The PDK used here is ASAP7 with modified .lib files: the timing, capacitance and power values were changed, while the .lef, .gds and wire RC files are unchanged. All results below are for the modified .lib, and differ from what the original PDK gives.

**src/rtl/trap_pkg.sv**
```systemverilog
// Shared constants for the machine-mode trap controller: CSR numbers, cause codes,
// FSM states, mstatus bit positions and the CSR read-modify-write helper.
package trap_pkg;

  localparam logic [11:0] CSR_MSTATUS = 12'h300;
  localparam logic [11:0] CSR_MIE     = 12'h304;
  localparam logic [11:0] CSR_MTVEC   = 12'h305;
  localparam logic [11:0] CSR_MEPC    = 12'h341;
  localparam logic [11:0] CSR_MCAUSE  = 12'h342;
  localparam logic [11:0] CSR_MTVAL   = 12'h343;
  localparam logic [11:0] CSR_MIP     = 12'h344;

  localparam logic [1:0] CSR_OP_READ  = 2'b00;
  localparam logic [1:0] CSR_OP_WRITE = 2'b01;
  localparam logic [1:0] CSR_OP_SET   = 2'b10;
  localparam logic [1:0] CSR_OP_CLEAR = 2'b11;

  localparam logic [3:0] EXC_INSN_MISALIGN  = 4'd0;
  localparam logic [3:0] EXC_INSN_FAULT     = 4'd1;
  localparam logic [3:0] EXC_ILLEGAL_INSN   = 4'd2;
  localparam logic [3:0] EXC_BREAKPOINT     = 4'd3;
  localparam logic [3:0] EXC_LOAD_MISALIGN  = 4'd4;
  localparam logic [3:0] EXC_LOAD_FAULT     = 4'd5;
  localparam logic [3:0] EXC_STORE_MISALIGN = 4'd6;
  localparam logic [3:0] EXC_STORE_FAULT    = 4'd7;
  localparam logic [3:0] EXC_ECALL_M        = 4'd11;

  localparam int MSTATUS_MIE    = 3;
  localparam int MSTATUS_MPIE   = 7;
  localparam int MSTATUS_MPP_LO = 11;
  localparam int MSTATUS_MPP_HI = 12;

  // Platform interrupt i reports cause code IRQ_CAUSE_BASE + i.
  localparam int IRQ_CAUSE_BASE = 16;

  typedef enum logic [1:0] {
    ST_IDLE   = 2'd0,
    ST_SAVE   = 2'd1,
    ST_VECTOR = 2'd2,
    ST_RET    = 2'd3
  } trap_state_e;

  function automatic logic [31:0] csr_apply(input logic [1:0] op,
                                            input logic [31:0] old_val,
                                            input logic [31:0] operand);
    case (op)
      CSR_OP_WRITE: return operand;
      CSR_OP_SET:   return old_val | operand;
      CSR_OP_CLEAR: return old_val & ~operand;
      default:      return old_val;
    endcase
  endfunction

endpackage

```
**src/rtl/trap_prio_enc.sv**
```systemverilog
// Lowest-index-wins priority encoder: one-hot grant of the lowest set request bit.
module trap_prio_enc #(
  parameter int N = 4
) (
  input  logic [N-1:0] req,
  output logic [N-1:0] grant,
  output logic         valid
);

  genvar gi;
  generate
    for (gi = 0; gi < N; gi++) begin : g_grant
      if (gi == 0) begin : g_first
        assign grant[gi] = req[gi];
      end else begin : g_rest
        assign grant[gi] = req[gi] & ~(|req[gi-1:0]);
      end
    end
  endgenerate

  assign valid = |req;

endmodule

```
**src/rtl/trap_ctrl.sv**
```systemverilog
// Machine-mode trap controller: M-mode CSRs, trap entry/return FSM and PC redirect.
// Define TRAP_VECTORED_EN to enable vectored interrupt dispatch (mtvec mode 01).
module trap_ctrl
  import trap_pkg::*;
#(
  parameter int          XLEN      = 32,
  parameter int          NUM_IRQ   = 4,
  parameter logic [31:0] MTVEC_RST = 32'h0000_0000
) (
  input  logic               clk,
  input  logic               rst_n,
  input  logic               csr_valid,
  input  logic [1:0]         csr_op,
  input  logic [11:0]        csr_addr,
  input  logic [XLEN-1:0]    csr_wdata,
  output logic [XLEN-1:0]    csr_rdata,
  input  logic [NUM_IRQ-1:0] irq,
  input  logic               exc_valid,
  input  logic [3:0]         exc_code,
  input  logic [XLEN-1:0]    exc_tval,
  input  logic [XLEN-1:0]    epc_in,
  input  logic               mret,
  output logic               flush,
  output logic               busy,
  output logic               redirect_valid,
  output logic [XLEN-1:0]    pc_redirect
);

  localparam logic [XLEN-1:0] IRQ_MASK =
    XLEN'(((64'd1 << NUM_IRQ) - 64'd1) << IRQ_CAUSE_BASE);
  localparam logic [XLEN-1:0] MSTATUS_WMASK =
    (XLEN'(1) << MSTATUS_MIE) | (XLEN'(1) << MSTATUS_MPIE);
  localparam logic [XLEN-1:0] MSTATUS_MPP = XLEN'(3) << MSTATUS_MPP_LO;
`ifdef TRAP_VECTORED_EN
  localparam logic [XLEN-1:0] MTVEC_WMASK = '1;
`else
  localparam logic [XLEN-1:0] MTVEC_WMASK = ~XLEN'(3);
`endif

  trap_state_e state_reg, state_next;

  logic [XLEN-1:0] mstatus_reg, mie_reg, mip_reg, mtvec_reg;
  logic [XLEN-1:0] mepc_reg, mcause_reg, mtval_reg;
  logic            trap_irq_reg;
  logic [4:0]      trap_code_reg;
  logic [XLEN-1:0] trap_epc_reg, trap_tval_reg;

  logic [NUM_IRQ-1:0] irq_grant;
  logic               irq_any, irq_pending;
  logic [3:0]         irq_idx;
  logic               take_trap, save_commit, ret_restore, csr_we;
  logic [XLEN-1:0]    csr_old, csr_new, trap_base, vector_target;

  trap_prio_enc #(.N(NUM_IRQ)) u_prio (
    .req   (mip_reg[IRQ_CAUSE_BASE +: NUM_IRQ] & mie_reg[IRQ_CAUSE_BASE +: NUM_IRQ]),
    .grant (irq_grant),
    .valid (irq_any)
  );

  assign irq_pending = mstatus_reg[MSTATUS_MIE] & irq_any;

  always_comb begin
    irq_idx = '0;
    for (int i = NUM_IRQ - 1; i >= 0; i--) begin
      if (irq_grant[i]) irq_idx = 4'(i);
    end
  end

  always_comb begin
    csr_old = '0;
    case (csr_addr)
      CSR_MSTATUS: csr_old = mstatus_reg | MSTATUS_MPP;
      CSR_MIE:     csr_old = mie_reg;
      CSR_MIP:     csr_old = mip_reg;
      CSR_MTVEC:   csr_old = mtvec_reg;
      CSR_MEPC:    csr_old = mepc_reg;
      CSR_MCAUSE:  csr_old = mcause_reg;
      CSR_MTVAL:   csr_old = mtval_reg;
      default:     csr_old = '0;
    endcase
  end

  assign csr_rdata = csr_old;
  assign csr_new   = csr_apply(csr_op, csr_old, csr_wdata);

  always_comb begin
    trap_base     = {mtvec_reg[XLEN-1:2], 2'b00};
    vector_target = trap_base;
`ifdef TRAP_VECTORED_EN
    if (mtvec_reg[1:0] == 2'b01 && trap_irq_reg)
      vector_target = trap_base + (XLEN'(trap_code_reg) << 2);
`endif
  end

  always_comb begin
    state_next     = state_reg;
    flush          = 1'b0;
    redirect_valid = 1'b0;
    pc_redirect    = '0;
    take_trap      = 1'b0;
    save_commit    = 1'b0;
    ret_restore    = 1'b0;
    csr_we         = 1'b0;
    case (state_reg)
      ST_IDLE: begin
        if (exc_valid || irq_pending) begin
          take_trap  = 1'b1;
          flush      = 1'b1;
          state_next = ST_SAVE;
        end else if (mret) begin
          flush      = 1'b1;
          state_next = ST_RET;
        end else if (csr_valid) begin
          csr_we = (csr_op != CSR_OP_READ);
        end
      end
      ST_SAVE: begin
        save_commit = 1'b1;
        state_next  = ST_VECTOR;
      end
      ST_VECTOR: begin
        redirect_valid = 1'b1;
        flush          = 1'b1;
        pc_redirect    = vector_target;
        state_next     = ST_IDLE;
      end
      ST_RET: begin
        redirect_valid = 1'b1;
        pc_redirect    = mepc_reg;
        ret_restore    = 1'b1;
        state_next     = ST_IDLE;
      end
      default: state_next = ST_IDLE;
    endcase
  end

  assign busy = (state_reg != ST_IDLE);

  always_ff @(posedge clk) begin
    if (!rst_n) begin
      state_reg     <= ST_IDLE;
      mstatus_reg   <= '0;
      mie_reg       <= '0;
      mip_reg       <= '0;
      mtvec_reg     <= MTVEC_RST & MTVEC_WMASK;
      mepc_reg      <= '0;
      mcause_reg    <= '0;
      mtval_reg     <= '0;
      trap_irq_reg  <= 1'b0;
      trap_code_reg <= '0;
      trap_epc_reg  <= '0;
      trap_tval_reg <= '0;
    end else begin
      state_reg <= state_next;
      mip_reg   <= (XLEN'(irq) << IRQ_CAUSE_BASE);

      // Cause and PC are captured at acceptance; the architectural CSRs update one cycle later.
      if (take_trap) begin
        trap_irq_reg  <= ~exc_valid;
        trap_code_reg <= exc_valid ? {1'b0, exc_code} : {1'b1, irq_idx};
        trap_epc_reg  <= epc_in & ~XLEN'(3);
        trap_tval_reg <= exc_valid ? exc_tval : '0;
      end

      if (save_commit) begin
        mepc_reg                  <= trap_epc_reg;
        mcause_reg                <= {trap_irq_reg, {(XLEN-6){1'b0}}, trap_code_reg};
        mtval_reg                 <= trap_tval_reg;
        mstatus_reg[MSTATUS_MPIE] <= mstatus_reg[MSTATUS_MIE];
        mstatus_reg[MSTATUS_MIE]  <= 1'b0;
      end

      if (ret_restore) begin
        mstatus_reg[MSTATUS_MIE]  <= mstatus_reg[MSTATUS_MPIE];
        mstatus_reg[MSTATUS_MPIE] <= 1'b1;
      end

      // mip and mcause are hardware-owned; software writes to them are dropped.
      if (csr_we) begin
        case (csr_addr)
          CSR_MSTATUS: mstatus_reg <= csr_new & MSTATUS_WMASK;
          CSR_MIE:     mie_reg     <= csr_new & IRQ_MASK;
          CSR_MTVEC:   mtvec_reg   <= csr_new & MTVEC_WMASK;
          CSR_MEPC:    mepc_reg    <= csr_new & ~XLEN'(3);
          CSR_MTVAL:   mtval_reg   <= csr_new;
          default: ;
        endcase
      end
    end
  end

endmodule

```
**config.mk**
```make
export PLATFORM = asap7
export DESIGN_NAME = trap_ctrl
export DESIGN_NICKNAME = d
export VERILOG_FILES = /design/src/rtl/trap_pkg.sv /design/src/rtl/trap_prio_enc.sv /design/src/rtl/trap_ctrl.sv
export SDC_FILE = /design/constraint.sdc
export NUM_CORES = 1
export LEC_CHECK = 0
export BC_NLDM_LIB_FILES = /design/modified/asap7sc7p5t_AO_RVT_FF_nldm_211120.lib /design/modified/asap7sc7p5t_INVBUF_RVT_FF_nldm_220122.lib /design/modified/asap7sc7p5t_OA_RVT_FF_nldm_211120.lib /design/modified/asap7sc7p5t_SIMPLE_RVT_FF_nldm_211120.lib /design/modified/asap7sc7p5t_SEQ_RVT_FF_nldm_220123.lib
export BUFFER_PORTS_ARGS = -buffer_cell BUFx4_ASAP7_75t_R
export CORE_MARGIN = 3
export CORE_UTILIZATION = 45
export CORNER = BC
export CTS_CLUSTER_DIAMETER = 20
export DETAILED_ROUTE_END_ITERATION = 8
export PLACE_DENSITY = 0.67
export SLEW_MARGIN = 10
export SYNTH_ARGS = -nofsm -noshare
export SYNTH_HDL_FRONTEND = slang
export SYNTH_SLANG_ARGS = --single-unit
```
**constraint.sdc**
```tcl
# times in ps, capacitances in fF
create_clock -name clk -period 505 [get_ports clk]
set_input_delay 75.75 -clock clk [delete_from_list [all_inputs] [get_ports clk]]
set_output_delay 75.75 -clock clk [all_outputs]
set_load 0.5 [all_outputs]
```
**asap7_excerpts/config.mk**
```make
# Some lines of asap7/config.mk
# The design's config.mk overrides what is set with ?=.
export DONT_USE_CELLS          = *x1p*_ASAP7* *xp*_ASAP7*
export DONT_USE_CELLS          += SDF* ICG*
export PLACE_DENSITY ?= 0.60
export MIN_ROUTING_LAYER       ?= M2
export MIN_CLK_ROUTING_LAYER   ?= M4
export MAX_ROUTING_LAYER       ?= M7
```
**asap7_excerpts/tech.lef**
```lef
# Some lines of asap7/lef/asap7_tech_1x_201209.lef
LAYER M1
  TYPE ROUTING ;
  DIRECTION VERTICAL ;
  PITCH 0.036 ;
  WIDTH 0.018 ;
END M1
LAYER M2
  TYPE ROUTING ;
  DIRECTION HORIZONTAL ;
  WIDTH 0.018 ;
  PITCH 0.045 0.036 ;
END M2
LAYER M3
  TYPE ROUTING ;
  DIRECTION VERTICAL ;
  PITCH 0.036 ;
  WIDTH 0.018 ;
END M3
LAYER M4
  TYPE ROUTING ;
  DIRECTION HORIZONTAL ;
  PITCH 0.048 ;
  WIDTH 0.024 ;
END M4
LAYER M5
  TYPE ROUTING ;
  DIRECTION VERTICAL ;
  PITCH 0.048 ;
  WIDTH 0.024 ;
END M5
LAYER M6
  TYPE ROUTING ;
  DIRECTION HORIZONTAL ;
  PITCH 0.064 ;
  WIDTH 0.032 ;
END M6
LAYER M7
  TYPE ROUTING ;
  DIRECTION VERTICAL ;
  PITCH 0.064 ;
  WIDTH 0.032 ;
  TYPE ROUTING ;
  DIRECTION VERTICAL ;
END M7
# Some lines of asap7/lef/asap7sc7p5t_28_R_1x_220121a.lef
SITE asap7sc7p5t
  CLASS CORE ;
  SIZE 0.054 BY 0.270 ;
END asap7sc7p5t
```
**asap7_excerpts/setRC.tcl**
```tcl
# Some lines of asap7/setRC.tcl
# Resistance in kohm and capacitance in fF, per um of wire. Final timing uses extracted values instead.
set_layer_rc -layer M2 -resistance 4.62311E-02 -capacitance 1.84542E-01
set_layer_rc -layer M3 -resistance 3.63251E-02 -capacitance 1.53955E-01
set_layer_rc -layer M4 -resistance 2.03083E-02 -capacitance 1.89434E-01
set_layer_rc -layer M5 -resistance 1.93005E-02 -capacitance 1.71593E-01
set_layer_rc -layer M6 -resistance 1.18619E-02 -capacitance 1.76146E-01
set_layer_rc -layer M7 -resistance 1.25311E-02 -capacitance 1.47030E-01
set_wire_rc -signal -resistance 3.23151E-02 -capacitance 1.73323E-01
set_wire_rc -clock -resistance 5.13971E-02 -capacitance 1.44549E-01
```
**asap7_excerpts/modified/cells.lib**
```liberty
/* modified .lib: these are not the original PDK's values */
/* Excerpt of the modified library that the flow read. It holds, for a selection of cell families,
   the type with the most total area after synthesis of the first run. It also covers part of the
   worst setup path after synthesis of the first run. Some of that path's arcs have their delay
   table, with only the index points near the path's slews and loads. Of an arc's conditions, only
   those that set its delay on the path are kept. Further tables are examples, with their first few
   index points only. All files have the units and conditions of the first. Everything else is left
   out. */
/* /design/modified/asap7sc7p5t_AO_RVT_FF_nldm_211120.lib (modified) */
library (asap7sc7p5t_AO_RVT_FF_nldm_211120) {
  delay_model : table_lookup;
  capacitive_load_unit (1,ff);
  leakage_power_unit : "1pW";
  time_unit : "1ps";
  voltage_unit : "1V";
  nom_voltage : 0.77;
  lu_table_template (delay_template_7x7_x1) {
    variable_1 : input_net_transition;
    variable_2 : total_output_net_capacitance;
  }
  cell (AO21x1_ASAP7_75t_R) {
    area : 0.08748;
    leakage_power () {
      value : 83.6554;
    }
    pin (Y) {
      direction : output;
      function : "(A1 * A2) + (B)";
      max_capacitance : 46.08;
      timing () {
        related_pin : "A1";
        timing_sense : positive_unate;
        timing_type : combinational;
        cell_rise (delay_template_7x7_x1) {
          index_1 ("5, 10, 20");
          index_2 ("0.72, 1.44");
          values ( \
            "13.0438, 15.4501", \
            "13.9726, 16.3828", \
            "15.5103, 17.9647" \
          );
        }
      }
    }
    pin (A1) {
      direction : input;
      capacitance : 0.564207;
    }
    pin (A2) {
      direction : input;
      capacitance : 0.577097;
    }
    pin (B) {
      direction : input;
      capacitance : 0.577361;
    }
  }
}
/* /design/modified/asap7sc7p5t_INVBUF_RVT_FF_nldm_220122.lib (modified) */
library (asap7sc7p5t_INVBUF_RVT_FF_nldm_211120) {
  lu_table_template (delay_template_7x7_x1) {
    variable_1 : input_net_transition;
    variable_2 : total_output_net_capacitance;
  }
  cell (BUFx2_ASAP7_75t_R) {
    area : 0.0729;
    leakage_power () {
      value : 75.6714;
    }
    pin (Y) {
      direction : output;
      function : "A";
      max_capacitance : 92.16;
    }
    pin (A) {
      direction : input;
      capacitance : 0.594353;
    }
  }
  cell (BUFx3_ASAP7_75t_R) {
    area : 0.08748;
    pin (Y) {
      direction : output;
      function : "A";
      max_capacitance : 92.16;
      timing () {
        related_pin : "A";
        timing_sense : positive_unate;
        timing_type : combinational;
        cell_fall (delay_template_7x7_x1) {
          index_1 ("10, 20, 40");
          index_2 ("2.88, 5.76");
          values ( \
            "20.021, 23.5435", \
            "24.0257, 27.5548", \
            "30.1516, 33.8372" \
          );
        }
      }
    }
    pin (A) {
      direction : input;
      capacitance : 0.714318;
    }
  }
  cell (INVx1_ASAP7_75t_R) {
    area : 0.04374;
    leakage_power () {
      value : 46.9673;
    }
    pin (Y) {
      direction : output;
      function : "!A";
      max_capacitance : 46.08;
      timing () {
        related_pin : "A";
        timing_sense : negative_unate;
        timing_type : combinational;
        cell_rise (delay_template_7x7_x1) {
          index_1 ("10, 20");
          index_2 ("0.72, 1.44");
          values ( \
            "9.32443, 12.3691", \
            "12.2477, 16.292" \
          );
        }
      }
    }
    pin (A) {
      direction : input;
      capacitance : 0.765762;
    }
  }
}
/* /design/modified/asap7sc7p5t_OA_RVT_FF_nldm_211120.lib (modified) */
library (asap7sc7p5t_OA_RVT_FF_nldm_211120) {
  lu_table_template (delay_template_7x7_x1) {
    variable_1 : input_net_transition;
    variable_2 : total_output_net_capacitance;
  }
  power_lut_template (power_template_7x7_x1) {
    variable_1 : input_transition_time;
    variable_2 : total_output_net_capacitance;
  }
  cell (OA211x2_ASAP7_75t_R) {
    area : 0.11664;
    leakage_power () {
      value : 99.9817;
    }
    pin (Y) {
      direction : output;
      function : "(A1 * B * C) + (A2 * B * C)";
      max_capacitance : 92.16;
      timing () {
        related_pin : "C";
        timing_sense : positive_unate;
        timing_type : combinational;
        when : "(A1 * A2 * B)";
        cell_fall (delay_template_7x7_x1) {
          index_1 ("10, 20, 40");
          index_2 ("1.44, 2.88");
          values ( \
            "51.0337, 56.2272", \
            "56.8733, 62.0755", \
            "69.5019, 74.7077" \
          );
        }
      }
      internal_power () {
        related_pin : "C";
        when : "(!A1 * A2 * B)";
        rise_power (power_template_7x7_x1) {
          index_1 ("5, 10");
          index_2 ("1.44, 2.88");
          values ( \
            "0.164472, 0.168772", \
            "0.162947, 0.167101" \
          );
        }
      }
    }
    pin (A1) {
      direction : input;
      capacitance : 0.671046;
    }
    pin (A2) {
      direction : input;
      capacitance : 0.70732;
    }
    pin (B) {
      direction : input;
      capacitance : 0.541901;
    }
    pin (C) {
      direction : input;
      capacitance : 0.554604;
    }
  }
}
/* /design/modified/asap7sc7p5t_SIMPLE_RVT_FF_nldm_211120.lib (modified) */
library (asap7sc7p5t_SIMPLE_RVT_FF_nldm_250407) {
  lu_table_template (delay_template_7x7) {
    variable_1 : input_net_transition;
    variable_2 : total_output_net_capacitance;
  }
  power_lut_template (power_template_7x7) {
    variable_1 : input_transition_time;
    variable_2 : total_output_net_capacitance;
  }
  cell (AND3x1_ASAP7_75t_R) {
    area : 0.08748;
    cell_leakage_power : 55.4548;
    leakage_power () {
      value : 55.4548;
    }
    pin (Y) {
      direction : output;
      function : "(A * B * C)";
      max_capacitance : 46.08;
      timing () {
        related_pin : "A";
        timing_sense : positive_unate;
        timing_type : combinational;
        cell_rise (delay_template_7x7) {
          index_1 ("5, 10, 20");
          index_2 ("0.72, 1.44");
          values ( \
            "27.7395, 32.2479", \
            "29.951, 34.4343", \
            "34.3346, 38.8414" \
          );
        }
      }
    }
    pin (A) {
      direction : input;
      capacitance : 0.574923;
    }
    pin (B) {
      direction : input;
      capacitance : 0.538953;
    }
    pin (C) {
      direction : input;
      capacitance : 0.567967;
    }
  }
  cell (NAND2x1_ASAP7_75t_R) {
    area : 0.08748;
    cell_leakage_power : 81.0553;
    leakage_power () {
      value : 81.0553;
    }
    pin (Y) {
      direction : output;
      function : "(!A) + (!B)";
      max_capacitance : 46.08;
      timing () {
        related_pin : "A";
        timing_sense : negative_unate;
        timing_type : combinational;
        cell_rise (delay_template_7x7) {
          index_1 ("5, 10");
          index_2 ("0.72, 1.44, 2.88");
          values ( \
            "11.6324, 14.6358, 20.474", \
            "14.091, 17.1123, 22.9902" \
          );
        }
      }
      internal_power () {
        related_pin : "B";
        rise_power (power_template_7x7) {
          index_1 ("5, 10");
          index_2 ("0.72, 1.44, 2.88");
          values ( \
            "0.163165, 0.178392, 0.192325", \
            "0.148816, 0.162027, 0.177394" \
          );
        }
      }
    }
    pin (A) {
      direction : input;
      capacitance : 0.949502;
    }
    pin (B) {
      direction : input;
      capacitance : 0.950884;
    }
  }
  cell (NOR2x1_ASAP7_75t_R) {
    area : 0.08748;
    cell_leakage_power : 67.4332;
    leakage_power () {
      value : 67.4332;
    }
    pin (Y) {
      direction : output;
      function : "(!A * !B)";
      max_capacitance : 46.08;
      timing () {
        related_pin : "A";
        timing_sense : negative_unate;
        timing_type : combinational;
        cell_rise (delay_template_7x7) {
          index_1 ("5, 10");
          index_2 ("0.72, 1.44, 2.88");
          values ( \
            "10.228, 13.0756, 18.6453", \
            "12.0652, 15.0037, 20.6012" \
          );
        }
      }
    }
    pin (A) {
      direction : input;
      capacitance : 1.03497;
    }
    pin (B) {
      direction : input;
      capacitance : 1.04898;
    }
  }
  cell (OR3x1_ASAP7_75t_R) {
    area : 0.08748;
    cell_leakage_power : 72.0786;
    leakage_power () {
      value : 72.0786;
    }
    pin (Y) {
      direction : output;
      function : "(A) + (B) + (C)";
      max_capacitance : 46.08;
    }
    pin (A) {
      direction : input;
      capacitance : 0.588326;
    }
    pin (B) {
      direction : input;
      capacitance : 0.551868;
    }
    pin (C) {
      direction : input;
      capacitance : 0.581641;
    }
  }
  cell (OR4x1_ASAP7_75t_R) {
    area : 0.10206;
    pin (Y) {
      direction : output;
      function : "(A) + (B) + (C) + (D)";
      max_capacitance : 46.08;
      timing () {
        related_pin : "B";
        timing_sense : positive_unate;
        timing_type : combinational;
        cell_fall (delay_template_7x7) {
          index_1 ("20, 40");
          index_2 ("0.72, 1.44");
          values ( \
            "35.1423, 38.8998", \
            "40.1857, 44.0894" \
          );
        }
      }
    }
    pin (A) {
      direction : input;
      capacitance : 0.591237;
    }
    pin (B) {
      direction : input;
      capacitance : 0.552281;
    }
    pin (C) {
      direction : input;
      capacitance : 0.551101;
    }
    pin (D) {
      direction : input;
      capacitance : 0.567399;
    }
  }
  cell (XOR2x2_ASAP7_75t_R) {
    area : 0.16038;
    cell_leakage_power : 217.654;
    leakage_power () {
      value : 217.654;
    }
    pin (Y) {
      direction : output;
      function : "(A * !B) + (!A * B)";
      max_capacitance : 92.16;
      timing () {
        related_pin : "A";
        timing_sense : non_unate;
        timing_type : combinational;
        cell_rise (delay_template_7x7) {
          index_1 ("5, 10, 20");
          index_2 ("1.44, 2.88");
          values ( \
            "32.6246, 36.2758", \
            "34.6969, 38.354", \
            "38.301, 41.9612" \
          );
        }
      }
    }
    pin (A) {
      direction : input;
      capacitance : 1.00578;
    }
    pin (B) {
      direction : input;
      capacitance : 1.09256;
    }
  }
}
/* /design/modified/asap7sc7p5t_SEQ_RVT_FF_nldm_220123.lib (modified) */
library (asap7sc7p5t_SEQ_RVT_FF_nldm_220123) {
  lu_table_template (delay_template_7x7) {
    variable_1 : input_net_transition;
    variable_2 : total_output_net_capacitance;
  }
  power_lut_template (passive_power_template_7x1) {
    variable_1 : input_transition_time;
  }
  cell (DFFHQNx1_ASAP7_75t_R) {
    area : 0.2916;
    leakage_power () {
      value : 188.373;
    }
    pin (QN) {
      direction : output;
      function : "IQN";
      max_capacitance : 46.08;
      timing () {
        related_pin : "CLK";
        timing_sense : non_unate;
        timing_type : rising_edge;
        cell_rise (delay_template_7x7) {
          index_1 ("5, 10");
          index_2 ("0.72, 1.44, 2.88");
          values ( \
            "43.5438, 47.8412, 54.8674", \
            "45.5729, 49.8189, 56.8531" \
          );
        }
      }
    }
    pin (CLK) {
      direction : input;
      capacitance : 0.52723;
      internal_power () {
        when : "(!D * !QN)";
        fall_power (passive_power_template_7x1) {
          index_1 ("5, 10");
          values ( \
            "0.649645, 0.644401" \
          );
        }
      }
    }
    pin (D) {
      direction : input;
      capacitance : 0.627563;
    }
    ff (IQN,IQNN) {
      clocked_on : "CLK";
      next_state : "!D";
    }
  }
}
```
# results with the modified .lib
# == Use of the excerpt's cells after synthesis of the first run ==
# synth_cell_usage
cell_type,n,total_area_um2
DFFHQNx1,178,51.905
NAND2x1,178,15.571
OA211x2,112,13.064
AO21x1,93,8.136
AND3x1,80,6.998
BUFx2,94,6.853
OR3x1,53,4.636
INVx1,98,4.287
NOR2x1,48,4.199
OR4x1,11,1.123
BUFx3,11,0.962
XOR2x2,1,0.160
types not in the excerpt (29),270,33.024
total,1227,150.918

# == Worst setup path after synthesis of the first run, arc by arc ==
# No wires, ideal clock.
# synth_path_start
kind,input-to-output
input_arrival_ps,75.8
# synth_path_arcs
cell_type,pins,edge_in_out,in_slew_ps,output_load_fF,arc_delay_ps
OR3x2,C to Y,fall to fall,0.0,5.06,39.3
OR4x1,B to Y,fall to fall,25.3,0.71,36.5
BUFx3,A to Y,fall to fall,13.2,5.38,24.4
BUFx2,A to Y,fall to fall,15.9,6.46,30.8
OA33x2,A3 to Y,fall to fall,24.8,0.54,56.4
OA211x2,C to Y,fall to fall,17.5,0.77,53.0
INVx1,A to Y,fall to rise,17.0,0.50,10.2
# synth_capture
arrival_time_ps,326.4
required_time_ps,429.2
slack_ps,102.9

# results with the modified .lib
==> flow_metrics.tcl, run 1 <==
set metrics [dict create \
    syn-cell-area_sq_um 151 \
    rows 66 \
    rsz0062_at_grt "false" \
    drc 0 \
    start_util 0.464 \
    area_growth_pct 15.2 \
    holdCritStartpoint "irq[3]" \
    totalWireLength_mm 4.70 \
    die_h_microns 24.3 \
    postSynthAreaPerCell_sq_um 0.123 \
    status "complete, no violations" \
    crit_required_ps 429 \
    drive_gt1_frac 0.374 \
    die_w_microns 24.3 \
    vias 12500 \
    slew_violations 0 \
    min_to "mip_reg[19]$_SDFF_PN0_" \
    cts_tree "built" \
    fin_util 0.535 \
    cp-end-kind "output pin" \
    tns_ps 0 \
    r2r_start "state_reg[1]$_SDFFE_PN0P_" \
    cts_root_buf "BUFx4" \
    switching_share 0.349 \
    p_per_area_nw_per_um2 6600 \
    path_max_fanout 18 \
    wl_per_cell_microns 3.14 \
    ctsHoldBuffers 0 \
    worstPathCellList "INVx2 -> BUFx3 -> OA211x2 -> BUFx4" \
    track_usage 0.0917 \
    yosys.area.top_type "DFFHQNx1" \
    dpl_cell_area_sq_um 168 \
    synth_top_area_frac 0.344 \
    hold_class "input port to register" \
    synthTopCellsByCount "DFFHQNx1, NAND2x1, OA211x2" \
    design.die.area_sq_um 591 \
    diodes 0 \
    cap_violations 0 \
    first_pass_iters 4 \
    io_pins 190 \
    cpPeakStageDelay_ps 89 \
    internal_power_mw 0.748 \
    worst_pin_slew_ps 173 \
    insertion_delay_ps 87 \
    wl_m3_mm 2.04 \
    p_switching_mw 0.400 \
    worstReg2RegEnd "mtval_reg[0]$_SDFF_PN0_" \
    combinationalPowerShare 0.214 \
    final_cells 1499 \
    placed_cells 1466 \
    seq_power_share 0.476 \
    wl_m2_mm 1.72 \
    clkPwrFrac 0.309 \
    worst_ep_arrival_time_ps 408 \
    grt_overflow 0 \
    cts_buffers 17 \
    cts_sinks 178 \
    total_power_mw 1.15 \
    crit_type "register to output pin" \
    r2r_slack_ps 47 \
    core-area_sq_um 325 \
    max_freq_mhz 2070 \
    via_per_inst 8.35 \
    synth-main-ff-cell "DFFHQNx1" \
    relSlewSlack 0.458 \
    power.leakage_nw 121 \
    fin_crit_ps 484 \
    synthCells 1227 \
    cp_slowest_cell "DFFHQNx1" \
    synthTopCellsByArea "DFFHQNx1, NAND2x1, OA211x2" \
    clkSlewWorstSetupHoldPaths_ps 20 \
    cts_buffer_depth 2 \
    m4WireLength_microns 735 \
    grt_pass1_wl_mm 6.66 \
    yosysUniqueCellTypes 41 \
    synth-async-reset-ratio 0 \
    hpwl_mm 3.43 \
    finalClockSkew_ps 5.86 \
    min_path_cells 2 \
    synth_fp_nets 1350 \
    start_kind "register" \
    ys_seq_area_frac 0.344 \
    synth-seq-cells 178 \
    htree_levels 4 \
    reg2reg_depth 6 \
    ant_nets 0 \
    setup_viol 0 \
    layout.nets 1477 \
    drt_iter0_markers 328 \
    hold_viol_final 0 \
    grt_max_degree 68 \
    grt_pass1_vias 10700 \
    stdcell_area_sq_um 174 \
    portBuffers 187 \
    yosysWarnings 1 \
    post-cts-setup-buffers 0 \
    place.gp.congestion 0.578 \
    finalCritPeriodShare 0.959 \
    peakVddDrop_mv 2.26 \
]
routing by layer:
layer / track usage / up-vias
M5: 0.0271 / 4
M3: 0.167 / 990
M7: 0 / -
M2: 0.207 / 6735
M6: 0 / 0
M1: - / 4641
M4: 0.0485 / 150
worst max-delay path: cells and delay by family, from the launching register on:
family	cells	cell delay, ps
buffers and inverters	3	144
AOI/OAI and AO/OA	1	73
DFF	1	89
repair_timing:
item,in CTS,in global routing
endpoints found under the setup margin,16,20
gates resized for setup,1,2
gates cloned,0,1
pin swaps,0,1
hold endpoints to repair,0,0
cells by family (layout without fill, tap and decap cells):
family,after synthesis,count (layout),synth area share
xor gates and xnor gates,1,1,0.00106
DFF,178,178,0.344
AOI/OAI and AO/OA,377,377,0.290
buffers and inverters,207,346,0.0843
and+or+nand+nor,464,465,0.281
area by class of cell:
type / instances / area (sq um)
clock inverter: 9 / 0.700
multi-input combinational: 843 / 86.6
fill: 1786 / 151
inverter: 99 / 4.39
timing repair buffer: 215 / 21.8
clock buffer: 23 / 4.64
sequential: 178 / 51.9
tap: 132 / 3.85
how the worst max path moves through the flow:
stage	from	endpoint	slack, ps	cells past startpoint
detailed placement	csr_addr[3]	csr_rdata[25]	4	7
CTS	csr_addr[3]	csr_rdata[25]	3	7
global route	state_reg[1]$_SDFFE_PN0P_	pc_redirect[3]	5	4
floorplan	csr_addr[7]	csr_rdata[4]	103	7
global placement	csr_addr[3]	csr_rdata[25]	8	7
finish	state_reg[1]$_SDFFE_PN0P_	pc_redirect[3]	21	4
cells in the final DEF (no fill, tap or decap), drive strengths merged, types with 43 or more instances in the layout:
cell type | Yosys | layout
NAND2 | 181 | 182
BUF | 108 | 238
OR3 | 54 | 54
AND4 | 43 | 43
AND3 | 80 | 80
OA21 | 64 | 64
AO21 | 93 | 93
DFFHQN | 178 | 178
INV | 99 | 108
OA211 | 112 | 112
NOR2 | 49 | 49
metrics by stage:
step	setup WS, ps	hold slack, ps
floorplan	103	56.6
global placement	8.00	58.1
detailed placement	3.77	58.5
CTS	2.66	14.6
global route	4.79	11.6
finish	20.8	18.2
power by group through the flow:
stage | Sequential, mW | Clock, mW | Combinational (mW)
2_1_floorplan | 0.559 | 0 | 0.187
3_3_place_gp | 0.564 | 0 | 0.242
3_5_place_dp | 0.564 | 0 | 0.244
4_1_cts | 0.547 | 0.357 | 0.244
5_1_grt | 0.548 | 0.374 | 0.258
6_report | 0.547 | 0.355 | 0.246
Power figures use the tool's default switching activity.
==> run 2: changes to the inputs <==
--- a/config.mk
+++ b/config.mk
@@ -8,11 +8,12 @@
 export BC_NLDM_LIB_FILES = /design/modified/asap7sc7p5t_AO_RVT_FF_nldm_211120.lib /design/modified/asap7sc7p5t_INVBUF_RVT_FF_nldm_220122.lib /design/modified/asap7sc7p5t_OA_RVT_FF_nldm_211120.lib /design/modified/asap7sc7p5t_SIMPLE_RVT_FF_nldm_211120.lib /design/modified/asap7sc7p5t_SEQ_RVT_FF_nldm_220123.lib
 export BUFFER_PORTS_ARGS = -buffer_cell BUFx4_ASAP7_75t_R
 export CORE_MARGIN = 3
-export CORE_UTILIZATION = 45
+export CORE_UTILIZATION = 55
 export CORNER = BC
+export CTS_BUF_LIST = BUFx4_ASAP7_75t_R
 export CTS_CLUSTER_DIAMETER = 20
 export DETAILED_ROUTE_END_ITERATION = 8
-export PLACE_DENSITY = 0.67
+export PLACE_DENSITY = 0.79
 export SLEW_MARGIN = 10
 export SYNTH_ARGS = -nofsm -noshare
 export SYNTH_HDL_FRONTEND = slang
# results with the modified .lib
==> run 2 against run 1 <==
- via count increased by 0.78%
- worst setup slack improved by 11 ps
- combinational power hardly changed
- power fell by 4.4%
- non-clock buffer count decreased by 2
- largest cell class unchanged
==> flow_metrics.tcl, run 2 (synthesis results as in run 1) <==
set metrics [dict create \
    worst_pin_slew_ps 190 \
    core-area_sq_um 268 \
    totalWireLength_mm 4.53 \
    wl_per_cell_microns 3.05 \
    cts_buffer_depth 2 \
    layout_commonest_cell "BUFx4" \
    placed_cells 1452 \
    drc 0 \
    path_max_fanout 24 \
    hpwl_mm 3.26 \
    cts_sinks 178 \
    holdCritStartpoint "irq[1]" \
    insertion_delay_ps 84 \
    finalClockSkew_ps 9.78 \
    slew_violations 0 \
    portBuffers 187 \
    first_pass_iters 4 \
    status "complete, no violations" \
    clkSlewWorstSetupHoldPaths_ps 33 \
    io_pins 190 \
    relSlewSlack 0.405 \
    min_to "mip_reg[17]$_SDFF_PN0_" \
    preCtsSetupSlack_ps 10.8 \
    via_per_inst 8.50 \
    post-cts-setup-buffers 0 \
    cts_tree "built" \
    hold_class "input port to register" \
    finalCritPeriodShare 0.937 \
    cap_violations 0 \
    die_w_microns 22.6 \
    tns_ps 0 \
    most-common-layout-cells "BUFx4, DFFHQNx1, NAND2x1" \
    start_kind "input port" \
    place.gp.congestion 0.576 \
    worstReg2RegEnd "mepc_reg[1]$_SDFF_PN0_" \
    r2r_start "state_reg[0]$_SDFFE_PN0P_" \
    fin_crit_ps 473 \
    vias 12600 \
    peakVddDrop_mv 2.37 \
    rows 60 \
    cts_buffers 17 \
    p_per_area_nw_per_um2 6350 \
    cts_root_buf "BUFx4" \
    crit_type "input port to output pin" \
    htree_levels 4 \
    layout.nets 1475 \
    crit_required_ps 429 \
    setup_viol 0 \
    setup_slack_ps 31.6 \
    reg2reg_depth 7 \
    grt_max_degree 83 \
    area_growth_pct 14.5 \
    rsz0062_at_grt "false" \
    grt_overflow 0 \
    grt_pass1_vias 10700 \
    hold_viol_final 0 \
    grt_pass1_wl_mm 6.49 \
    die_h_microns 22.6 \
    ctsHoldBuffers 0 \
    ctsResizeCount 0 \
    ant_nets 0 \
    total_power_mw 1.10 \
    design.die.area_sq_um 509 \
    fin_util 0.646 \
    max_freq_mhz 2110 \
    power.leakage_nw 120 \
    worst_ep_arrival_time_ps 398 \
    drive_gt1_frac 0.371 \
    diodes 0 \
    min_path_cells 2 \
    r2r_slack_ps 68 \
    drt_iter0_markers 377 \
    cp-end-kind "output pin" \
    start_util 0.564 \
    final_cells 1485 \
    track_usage 0.102 \
]
## run 2: cell count changes in the layout (fill, tap and decap cells not counted), sizes merged
cell     previous run  this run
INV               108       107
CKINVDC             0         7
BUF               238       230
## run 2: routing by layer
metal / up-vias / track usage / wire [microns]
M1: 4637 / - / -
M4: 158 / 0.0512 / 767
M2: 6631 / 0.226 / 1540
M6: 0 / 0 / 0
M3: 1192 / 0.185 / 1980
M5: 0 / 0.0370 / 247
M7: - / 0 / 0
## run 2: layout make-up
class	count	area, sq um
Tap cell	120	3.50
Sequential cell	178	51.9
Clock buffer	17	1.74
Timing Repair Buffer	213	21.7
Fill cell	1450	94.8
Inverter	99	4.37
Multi-Input combinational cell	843	86.6
Clock inverter	15	3.12
## run 2: power breakdown
group	switching [mW]	internal, mW	total (mW)
Clock	0.244	0.0613	0.305
Sequential	0.0294	0.519	0.548
Combinational	0.151	0.0921	0.243
Total	0.425	0.672	1.10
## run 2: critical path, stage by stage
cell,delay (ps)
BUFx4,35
INVx1,35
AND4x2,75
NAND2x2,46
OA222x2,77
INVx1,13
BUFx4,26
## run 2: how the worst max path moves through the flow
stage                            from            end  slack (ps)  cells after the start
after CTS                 csr_addr[3]  csr_rdata[23]          10                      7
after global placement    csr_addr[3]   csr_rdata[6]          15                      7
after floorplan           csr_addr[7]   csr_rdata[4]         103                      7
after global routing      csr_addr[1]  csr_rdata[21]          29                      7
final                     csr_addr[1]  csr_rdata[23]          32                      7
after detailed placement  csr_addr[3]  csr_rdata[23]          11                      7
## run 2: metrics by stage
step	area, sq um	hold WS (ps)
6_report	173	21.1
5_1_grt	173	16.4
4_1_cts	173	19.3
3_5_place_dp	168	58.3
3_3_place_gp	168	58.1
2_1_floorplan	151	56.6
==> run 3: changes to the inputs <==
==> constraint.sdc (replaced) <==
# times in ps, capacitances in fF
create_clock -name clk -period 505 [get_ports clk]
set_input_delay 25.25 -clock clk [delete_from_list [all_inputs] [get_ports clk]]
set_output_delay 25.25 -clock clk [all_outputs]
set_load 0.5 [all_outputs]
# results with the modified .lib
==> run 3 against run 2 <==
- cell count rose by 6.1%
- worst setup slack improved by 23 ps
- register-to-register slack improved by 49 ps
- clock power barely moved
- wire length rose by 0.20%
- highest routed layer unchanged
- combinational power rose by 6%
==> flow_metrics.tcl, run 3 (synthesis results as in run 1) <==
set metrics [dict create \
    drive_gt1_frac 0.411 \
    relSlewSlack 0.255 \
    area_growth_pct 18.8 \
    hpwl_mm 3.20 \
    slew_violations 0 \
    fillers 1410 \
    cp-end-kind "output pin" \
    core-area_sq_um 268 \
    drc 0 \
    portBuffers 187 \
    cap_violations 0 \
    htree_levels 4 \
    grt_max_degree 93 \
    wl_per_cell_microns 2.88 \
    post-cts-setup-buffers 0 \
    grt_pass1_vias 11400 \
    design.die.area_sq_um 509 \
    final_cells 1576 \
    die_h_microns 22.6 \
    fin_util 0.670 \
    crit_type "register to output pin" \
    place.gp.congestion 0.570 \
    cts_root_buf "BUFx4" \
    cts_buffer_depth 2 \
    worstPathCellList "BUFx3 -> INVx2 -> BUFx3 -> OA211x2 -> BUFx4" \
    finalCritPeriodShare 0.891 \
    cpPeakStageDelay_ps 70 \
    rsz0062_at_grt "false" \
    drt_iter0_markers 425 \
    grt_pass1_wl_mm 6.57 \
    io_pins 190 \
    worst_pin_slew_ps 238 \
    status "complete, no violations" \
    peakVddDrop_mv 2.78 \
    layout_commonest_cell "BUFx4" \
    grt_overflow 0 \
    setup_slack_ps 55.0 \
    wl_m2_mm 1.52 \
    ant_nets 0 \
    wl_m3_mm 2.02 \
    setup_viol 0 \
    preCtsSetupSlack_ps 80.3 \
    worst_ep_arrival_time_ps 425 \
    path_max_fanout 46 \
    fin_crit_ps 450 \
    clkSlewWorstSetupHoldPaths_ps 33 \
    cp_slowest_cell "INVx2" \
    start_util 0.564 \
    cts_sinks 178 \
    total_power_mw 1.11 \
    vias 13100 \
    layout.nets 1566 \
    rows 60 \
    crit_required_ps 480 \
    critical-path-top-delay-family "buffers and inverters" \
    track_usage 0.102 \
    totalWireLength_mm 4.54 \
    start_kind "register" \
    die_w_microns 22.6 \
    hold_class "input port to register" \
    tns_ps 0 \
    hold_viol_final 0 \
    via_per_inst 8.32 \
    power.leakage_nw 123 \
    insertion_delay_ps 81 \
    finalClockSkew_ps 7.72 \
    critical_path_buf_inv_count 4 \
    cts_buffers 17 \
    first_pass_iters 4 \
    placed_cells 1444 \
    most-common-layout-cells "BUFx4, DFFHQNx1, NAND2x1" \
    m4WireLength_microns 728 \
    diodes 0 \
    crit_path_frequent_cell "BUFx3" \
    p_per_area_nw_per_um2 6190 \
    max_freq_mhz 2220 \
    cts_tree "built" \
]
run 3: area by class of cell:
type,count,area (sq um),area share
Tap cell,120,3.50,0.0195
Timing Repair Buffer,305,28.2,0.157
Multi-Input combinational cell,842,86.4,0.482
Inverter,99,4.39,0.0245
Sequential cell,178,51.9,0.290
Clock inverter,14,3.08,0.0172
Clock buffer,18,1.84,0.0102
run 3: worst register-to-register path, stage by stage (launching register included):
cell	delay [ps]
DFFHQNx2	65
AND2x4	37
BUFx3	53
AND3x2	119
BUFx6f	47
NOR2x1	31
OA21x2	35
run 3: worst paths after layout:
kind | from | endpoint | slack (ps) | depth (start not counted)
max reg2reg | state_reg[0]$_SDFFE_PN0P_ | trap_tval_reg[6]$_SDFFE_PN0P_ | 117 | 6
min | csr_wdata[9] | mepc_reg[9]$_SDFF_PN0_ | 3 | 4
min reg2reg | mtvec_reg[20]$_SDFFE_PN0P_ | mtvec_reg[20]$_SDFFE_PN0P_ | 61 | 2
max | state_reg[1]$_SDFFE_PN0P_ | pc_redirect[3] | 55 | 5
run 3: where the power goes:
part / internal [mW] / switching [mW] / total (mW)
registers: 0.519 / 0.0274 / 0.546
clock network: 0.0635 / 0.243 / 0.307
logic: 0.100 / 0.157 / 0.258
run 3: timing repair:
action | 4_1_cts | 5_1_grt
endpoints found under the setup margin | 0 | 1
hold endpoints to repair | 73 | 29
hold buffers | 71 | 29
resized for setup | 0 | 1
run 3: routing by layer:
metal	global-route usage	share of wire	up-vias
M4	0.0439	0.16	158
M3	0.191	0.45	1229
M5	0.0368	0.057	0
M1	-	-	4818
M7	0	0	-
M6	0	0	0
M2	0.226	0.34	6902
run 3: stage by stage:
stage	hold WS (ps)	instance area, sq um
final	2.65	179
after global routing	0.0327	179
after CTS	0.109	177
after detailed placement	57.9	167
after global placement	57.9	167
after floorplan	33.3	151
